==> src/rtl/deserializador_sync.sv <==
// deserializador_sync: serial-to-parallel converter with comma alignment and lock.
// Optional DESER_REALIGN_EN: drop lock after LOSS_THR misaligned commas.
module deserializador_sync #(
  parameter int WIDTH = 8,
  parameter logic [WIDTH-1:0] COMMA = WIDTH'(8'hBC),
  parameter int N_COMMA = 4,
  parameter int LOSS_THR = 3
) (
  input  logic             clk_32f,
  input  logic             reset,
  input  logic             data_in,
  output logic [WIDTH-1:0] data_out,
  output logic             valid_out,
  output logic             word_tick,
  output logic             lock
);
  localparam int CW = $clog2(WIDTH);
  localparam logic [CW-1:0] BMAX = CW'(WIDTH - 1);
  localparam logic [3:0] NC = 4'(N_COMMA);

  if (WIDTH < 4 || WIDTH > 16 || N_COMMA < 1 || N_COMMA > 15 ||
      LOSS_THR < 1) begin : g_param_chk
    $error("deserializador_sync: parameter out of range");
  end

  typedef enum logic [1:0] {S_SEARCH, S_ALIGN, S_LOCKED} state_e;

  state_e           state_q, state_d;
  logic [WIDTH-2:0] sr_q, sr_d;
  logic [CW-1:0]    bit_cnt_q, bit_cnt_d;
  logic [3:0]       comma_cnt_q, comma_cnt_d;
  logic [WIDTH-1:0] data_q, data_d;
  logic             valid_q, valid_d;
  logic             tick_q, tick_d;
  logic             lock_q, lock_d;
`ifdef DESER_REALIGN_EN
  logic [7:0]       miss_cnt_q, miss_cnt_d;
`endif

  logic [WIDTH-1:0] win;
  logic             is_comma;
  logic             boundary;

  always_comb begin
    win         = {sr_q, data_in};
    is_comma    = (win == COMMA);
    boundary    = (bit_cnt_q == BMAX);
    state_d     = state_q;
    sr_d        = win[WIDTH-2:0];
    bit_cnt_d   = boundary ? '0 : bit_cnt_q + CW'(1);
    comma_cnt_d = comma_cnt_q;
    data_d      = data_q;
    valid_d     = valid_q;
    tick_d      = 1'b0;
    lock_d      = lock_q;
`ifdef DESER_REALIGN_EN
    miss_cnt_d  = miss_cnt_q;
`endif
    unique case (state_q)
      S_SEARCH: begin
        bit_cnt_d = '0;
        if (is_comma) begin
          comma_cnt_d = 4'd1;
          if (N_COMMA == 1) begin
            state_d = S_LOCKED;
            lock_d  = 1'b1;
            tick_d  = 1'b1;
          end else begin
            state_d = S_ALIGN;
          end
        end
      end
      S_ALIGN: begin
        if (boundary) begin
          if (is_comma) begin
            if (comma_cnt_q + 4'd1 >= NC) begin
              comma_cnt_d = NC;
              state_d     = S_LOCKED;
              lock_d      = 1'b1;
              tick_d      = 1'b1;
            end else begin
              comma_cnt_d = comma_cnt_q + 4'd1;
            end
          end else begin
            state_d     = S_SEARCH;
            comma_cnt_d = '0;
          end
        end
      end
      S_LOCKED: begin
        if (boundary) begin
          tick_d = 1'b1;
          if (is_comma) begin
            valid_d = 1'b0;
          end else begin
            data_d  = win;
            valid_d = 1'b1;
          end
        end
`ifdef DESER_REALIGN_EN
        if (is_comma && boundary) begin
          miss_cnt_d = '0;
        end else if (is_comma) begin
          // a comma off the word grid means we slipped
          if (miss_cnt_q + 8'd1 >= 8'(LOSS_THR)) begin
            state_d     = S_SEARCH;
            lock_d      = 1'b0;
            valid_d     = 1'b0;
            miss_cnt_d  = '0;
            comma_cnt_d = '0;
            bit_cnt_d   = '0;
          end else begin
            miss_cnt_d = miss_cnt_q + 8'd1;
          end
        end
`endif
      end
      default: begin
        state_d = S_SEARCH;
      end
    endcase
  end

  always_ff @(posedge clk_32f) begin
    if (reset) begin
      state_q     <= S_SEARCH;
      sr_q        <= '0;
      bit_cnt_q   <= '0;
      comma_cnt_q <= '0;
      data_q      <= '0;
      valid_q     <= 1'b0;
      tick_q      <= 1'b0;
      lock_q      <= 1'b0;
`ifdef DESER_REALIGN_EN
      miss_cnt_q  <= '0;
`endif
    end else begin
      state_q     <= state_d;
      sr_q        <= sr_d;
      bit_cnt_q   <= bit_cnt_d;
      comma_cnt_q <= comma_cnt_d;
      data_q      <= data_d;
      valid_q     <= valid_d;
      tick_q      <= tick_d;
      lock_q      <= lock_d;
`ifdef DESER_REALIGN_EN
      miss_cnt_q  <= miss_cnt_d;
`endif
    end
  end

  assign data_out  = data_q;
  assign valid_out = valid_q;
  assign word_tick = tick_q;
  assign lock      = lock_q;
endmodule
==> config.mk <==
export PLATFORM = asap7
export DESIGN_NAME = deserializador_sync
export DESIGN_NICKNAME = d
export VERILOG_FILES = /design/src/rtl/deserializador_sync.sv
export SDC_FILE = /design/constraint.sdc
export NUM_CORES = 1
export LEC_CHECK = 0
export BUFFER_PORTS_ARGS = -buffer_cell BUFx2_ASAP7_75t_R
export CAP_MARGIN = 30
export CORE_MARGIN = 1
export CORE_UTILIZATION = 40
export CORNER = TC
export CTS_BUF_LIST = BUFx4_ASAP7_75t_R BUFx8_ASAP7_75t_R
export DETAILED_ROUTE_END_ITERATION = 10
export SLEW_MARGIN = 10
export SYNTH_ARGS = -nofsm -noshare
export SYNTH_HDL_FRONTEND = slang
export SYNTH_SLANG_ARGS = --single-unit
==> constraint.sdc <==
# times in ps, capacitances in fF
create_clock -name clk_32f -period 215 [get_ports clk_32f]
set_clock_uncertainty 15 [all_clocks]
set_input_delay 21.5 -clock clk_32f [delete_from_list [all_inputs] [get_ports clk_32f]]
set_output_delay 21.5 -clock clk_32f [all_outputs]
set_load 5 [all_outputs]
==> results.json, run 1 <==
{
  "io_pins": 14,
  "grt_pass1_wl_um": 439,
  "drt_first_pass_iters": 2,
  "nFillCells": 213,
  "h-tree-depth": 1,
  "powerDensity_nw_per_um2": 11100,
  "wl_um": 255,
  "synthesis.area_um2": 15.1,
  "postLayoutCoreUtil_pct": 56.0,
  "synth_fp_nets": 114,
  "grt_use_m2_pct": 11.6,
  "area_growth_pct": 34.2,
  "vias_per_cell": 5.36,
  "num_rows": 22,
  "violations": "setup timing",
  "top_usage_layer": "M2",
  "ir_drop_mv": 2.81,
  "rsz0062_at_grt": "yes",
  "leakage_nw": 21.5,
  "clock-root-buffer": "BUFx4",
  "tritoncts": "built",
  "place.gp.congestion": 0.490,
  "p_sw_uw": 50.0,
  "fmax_mhz": 4210,
  "synthXorXnorAreaFrac_pct": 1.06,
  "slowest_stage": "DFFHQNx1",
  "path_class": "reg -> reg",
  "status": "complete, but fails checks",
  "stdcell_area_um2": 20.3,
  "fp.dieH_um": 8.15,
  "period_minus_slack_ps": 237,
  "hold_viol": 0,
  "m4_usage_pct": 1.80,
  "synth-seq-cells": 26,
  "detail_route.iter0.violations": 16,
  "p_sw_share_pct": 22.3,
  "start_kind": "register",
  "path_buf_inv": 2,
  "detailroute.via_count": 1078,
  "critPathRequiredTime_ps": 255,
  "hp-class": "in -> reg",
  "drive_gt1_share_pct": 46.5,
  "worstPathCellList": "INVx1 -> OR4x1 -> BUFx3 -> OAI21x1 -> NAND2x1 -> OA211x2",
  "start_util_pct": 41.8,
  "max-slew-margin-rel_pct": 73.0,
  "critPathArrivalTime_ps": 278,
  "power_frac_seq_pct": 63.8,
  "cts_buffers": 3,
  "dpl.cell_count": 192,
  "yosys.area_share.simple_pct": 24.9,
  "synth-adder-area-share_pct": 0,
  "drv_cap": 0,
  "clk_pin_slew_worst_paths_ps": 29,
  "synth_warnings": 1,
  "clock_latency_ps": 55,
  "die_w_um": 8.15,
  "r2r_setup_slack_ps": -22,
  "synth_comb_area_leader": "simple AND/OR/NAND/NOR gates",
  "seq_area_frac_synth_pct": 50.1,
  "pre_cts_slack_ps": -24.8,
  "fin_ws_ps": -22.4,
  "cts.path.max_buffers": 2,
  "clock_sinks": 26,
  "grt_max_degree": 16,
  "internal_power_uw": 175,
  "yosys.area.top_type": "DFFHQNx1",
  "antenna_left": 0,
  "yosysUniqueCellTypes": 22,
  "postSynthCellCount": 111,
  "wl_per_cell_um": 1.27,
  "yosysTopAreaCellShare_pct": 50.1,
  "design.core.area_um2": 36.2,
  "dieArea_um2": 66.4,
  "place_area_um2": 19.5,
  "endpoint_kind": "register",
  "grt_use_m3_pct": 9.78,
  "pwr-share-clk_pct": 32.4,
  "p_comb_share_pct": 3.9,
  "critPathMaxFanout": 6,
  "track_usage_pct": 5.14,
  "grt-ovfl-total": 0,
  "remaining_drc_errors": 0,
  "worstMarginPinSlew_ps": 86.5,
  "crit_family": "compound AO/OA/AOI/OAI gates",
  "place_hpwl_um": 197,
  "antennaDiodeCount": 0,
  "synth_area_leaders": "DFFHQNx1 50%, OA211x2 7.7%, NAND2x1 6.9%, INVx1 5.2%, NOR2x1 4.6%",
  "slew_violations": 0,
  "synth-compound-area-share_pct": 17.2,
  "synth_area_per_cell_um2": 0.136,
  "max_stage_delay_ps": 59,
  "finalSetupViolCount": 16,
  "period_share_pct": 110,
  "nets": 161,
  "grt_pass1_vias": 1048,
  "io_buffers": 13,
  "instances_no_fill": 201
}
-- power groups by stage --
stage                     clock network (mW)  registers (mW)  logic [mW]
final                                 0.0727           0.143     0.00869
after global routing                  0.0770           0.143     0.00908
after CTS                             0.0732           0.143     0.00870
after detailed placement                   0           0.150     0.00706
after global placement                     0           0.150     0.00707
after floorplan                            0           0.150     0.00344
-- synth_stat cells --
master / number
BUFx2: 2
OAI21x1: 2
NOR3x1: 1
AND2x2: 5
NOR2x1: 8
AND5x1: 1
INVx1: 18
AOI21x1: 2
AND3x1: 5
AOI211x1: 1
OAI22x1: 1
DFFHQNx1: 26
OR4x1: 3
OA21x2: 5
BUFx3: 1
XOR2x2: 1
NAND2x1: 12
OA33x2: 1
OA211x2: 10
AND4x1: 2
OR2x2: 2
OR3x1: 2
-- per-layer routing --
| layer | wire, um | vias to the layer above |
|---|---|---|
| M1 | - | 461 |
| M4 | 14 | 12 |
| M2 | 115 | 572 |
| M5 | 8 | 0 |
| M7 | 0 | - |
| M6 | 0 | 0 |
| M3 | 116 | 33 |
-- layout make-up --
type | count | area [um2] | area share, %
Timing Repair Buffer | 45 | 3.69 | 18.2
Sequential cell | 26 | 7.58 | 37.3
Inverter | 18 | 0.787 | 3.88
Clock buffer | 3 | 0.306 | 1.51
Tap cell | 44 | 1.28 | 6.32
Clock inverter | 1 | 0.0729 | 0.359
Multi-Input combinational cell | 64 | 6.59 | 32.4
-- worst register-to-register path, stage delays in order (launching register included) --
cell      delay (ps)
DFFHQNx1          59
INVx1             13
OR4x1             49
BUFx3             25
OAI21x1           28
NAND2x1           14
OA211x2           37
-- registers in the layout, indices dropped and copies added, names as in the netlist --
signal,cells
data_out,8
valid_out,1
word_tick,1
sr_q,7
bit_cnt_q,3
lock,1
comma_cnt_q,3
state_q,2
-- through the flow --
| stage | TNS, ps | power [mW] | hold WS (ps) |
|---|---|---|---|
| global placement | -264 | 0.157 | 38.6 |
| CTS | -293 | 0.225 | 3.65 |
| finish | -256 | 0.225 | 3.56 |
| global route | -370 | 0.229 | 4.06 |
| detailed placement | -282 | 0.157 | 40.1 |
| floorplan | -246 | 0.153 | 13.5 |
-- final timing paths --
check | startpoint | end | cells after the start
worst max register to register | sr_q[5] | data_out[1] | 6
worst min register to register | lock | lock | 1
worst max-delay path | sr_q[5] | data_out[1] | 6
worst min-delay path | data_in | sr_q[0] | 4
-- timing repair --
item | 4_1_cts | 5_1_grt
gates resized for setup | 0 | 1
hold buffers | 4 | 0
pin swaps | 5 | 6
setup endpoints to repair | 16 | 16
hold endpoints to repair | 11 | 0
setup buffers | 1 | 0
-- kinds of logic after synthesis --
logic type / count (synthesis)
buffers and inverters: 21
XOR/XNOR: 1
AO/OA/AOI/OAI: 22
AND/OR/NAND/NOR: 41
flip-flops: 26
-- layout by cell type (no fill, tap or decap), types with 4 or more instances in the layout --
| cell type | synthesis | routed |
|---|---|---|
| AND2x2 | 5 | 4 |
| AND3x1 | 5 | 5 |
| BUFx2 | 2 | 17 |
| BUFx3 | 1 | 28 |
| DFFHQNx1 | 26 | 26 |
| INVx1 | 18 | 18 |
| NAND2x1 | 12 | 12 |
| NOR2x1 | 8 | 8 |
| OA211x2 | 10 | 10 |
| OA21x2 | 5 | 5 |
(Power assumes the default switching activity.)
==> run 2: changes to the inputs <==
CORE_UTILIZATION = 53   (was 40)
CTS_CLUSTER_DIAMETER = 15   (was unset)
PLACE_DENSITY = 0.78   (was unset)
==> run 2 against run 1 <==
Combinational power is 3.0% lower. Critical path depth is the same. Worst hold slack lost 3.4 ps. Utilization up 18 points. Wire length is 2.0% higher. The flow still finishes with violations (setup timing). Final cell count shrank 4.5%. Largest power group unchanged. Register-to-register slack worse by 4 ps. Critical path type unchanged. Sequential share of layout area is 0.57 points higher.
==> results.json, run 2 (synthesis gave the netlist of run 1 again) <==
{
  "grt_max_degree": 15,
  "io_buffers": 13,
  "h-tree-depth": 1,
  "powerDensity_nw_per_um2": 11800,
  "cts_buffers": 3,
  "hold_viol": 0,
  "hp-class": "in -> reg",
  "grt_pass1_vias": 1082,
  "worstPathCellList": "INVx1 -> OR4x1 -> BUFx3 -> OAI21x1 -> NAND2x1 -> OA211x2",
  "violations": "setup timing",
  "instances_no_fill": 192,
  "endpoint_kind": "register",
  "finalSetupViolCount": 16,
  "critPathRequiredTime_ps": 252,
  "nFillCells": 140,
  "die_w_um": 7.34,
  "remaining_drc_errors": 0,
  "fmax_mhz": 4140,
  "max_stage_delay_ps": 58,
  "fp.dieH_um": 7.34,
  "place_hpwl_um": 203,
  "fin_ws_ps": -26.3,
  "path_buf_inv": 2,
  "slowest_stage": "DFFHQNx1",
  "max-slew-margin-rel_pct": 83.0,
  "rsz0062_at_grt": "yes",
  "leakage_nw": 21.2,
  "antennaDiodeCount": 0,
  "crit_family": "compound AO/OA/AOI/OAI gates",
  "design.core.area_um2": 27.1,
  "detailroute.via_count": 1106,
  "nets": 158,
  "io_pins": 14,
  "dpl.cell_count": 184,
  "wl_per_cell_um": 1.35,
  "period_minus_slack_ps": 241,
  "period_share_pct": 112,
  "clock_sinks": 26,
  "drv_cap": 0,
  "track_usage_pct": 6.75,
  "status": "complete, but fails checks",
  "multi_input_comb_area_um2": 6.59,
  "drt_first_pass_iters": 2,
  "critPathArrivalTime_ps": 279,
  "r2r_setup_slack_ps": -26,
  "clk_pin_slew_worst_paths_ps": 28,
  "wl_um": 260,
  "critPathMaxFanout": 6,
  "clock-root-buffer": "BUFx4",
  "grt-ovfl-total": 0,
  "worstMarginPinSlew_ps": 54.5,
  "path_class": "reg -> reg",
  "area_growth_pct": 32.2,
  "num_rows": 19,
  "clock_latency_ps": 55,
  "postLayoutCoreUtil_pct": 73.7,
  "largest_reg_flops": 8,
  "whs_ps": 0.133,
  "detail_route.iter0.violations": 12,
  "tritoncts": "built",
  "regArea_um2": 7.58,
  "slew_violations": 0,
  "cts.path.max_buffers": 2,
  "place.gp.congestion": 0.488,
  "final_cell_mix": "27 x BUFx3, 26 x DFFHQNx1, 18 x INVx1, 15 x BUFx2, 12 x NAND2x1",
  "layout_commonest_cell": "BUFx3",
  "pre_cts_slack_ps": -25.4,
  "vias_per_cell": 5.76,
  "ir_drop_mv": 6.21,
  "grt_pass1_wl_um": 447,
  "drive_gt1_share_pct": 45.5,
  "antenna_left": 0,
  "start_kind": "register",
  "dieArea_um2": 53.9,
  "start_util_pct": 55.7
}
==> run 2: tightest hold or removal path, delay by kind of cell <==
kind / cells / cell delay, ps
buffers and inverters: 3 / 54
AOI/OAI and AO/OA: 1 / 10
==> run 2: repair_timing <==
item | 4_1_cts | 5_1_grt
endpoints found under the hold margin | 15 | 0
setup buffers | 1 | 1
pin swaps | 9 | 6
resized for setup | 1 | 0
hold buffers | 2 | 0
setup endpoints to repair | 16 | 16
==> run 2: worst paths after layout <==
kind / end / startpoint / cells after the start
max: data_out[0] / sr_q[5] / 6
min: lock / reset / 4
max reg2reg: data_out[0] / sr_q[5] / 6
min reg2reg: lock / lock / 1
==> run 2: where the power goes <==
group	switching (mW)	internal [mW]	leakage, nW
clock network	0.0425	0.0410	0.597
logic	0.00422	0.00419	14.9
registers	0.000483	0.143	5.70
==> run 2: metrics by stage <==
| stage | power, mW | TNS [ps] | area [um2] |
|---|---|---|---|
| floorplan | 0.153 | -246 | 15.2 |
| global placement | 0.156 | -239 | 19.1 |
| detailed placement | 0.157 | -306 | 19.1 |
| CTS | 0.236 | -291 | 19.9 |
| finish | 0.235 | -309 | 20.0 |
| global route | 0.240 | -407 | 20.0 |
==> run 2: routing by layer <==
layer	track usage [%]	share of wire (%)	wire, um	vias up
M7	0	0	0	-
M6	0	0	0	0
M5	2.96	3.1	8	0
M4	2.17	9.6	25	10
M3	13.4	48	126	56
M2	14.5	38	99	585
M1	-	-	-	455
==> run 2: final cells by class <==
type / instances / share of cell area, %
flip-flops and latches: 26 / 37.9
multi-input cells: 64 / 32.9
repair buffers: 42 / 17.3
well taps: 38 / 5.54
inverters: 18 / 3.94
clock buffers: 4 / 2.41
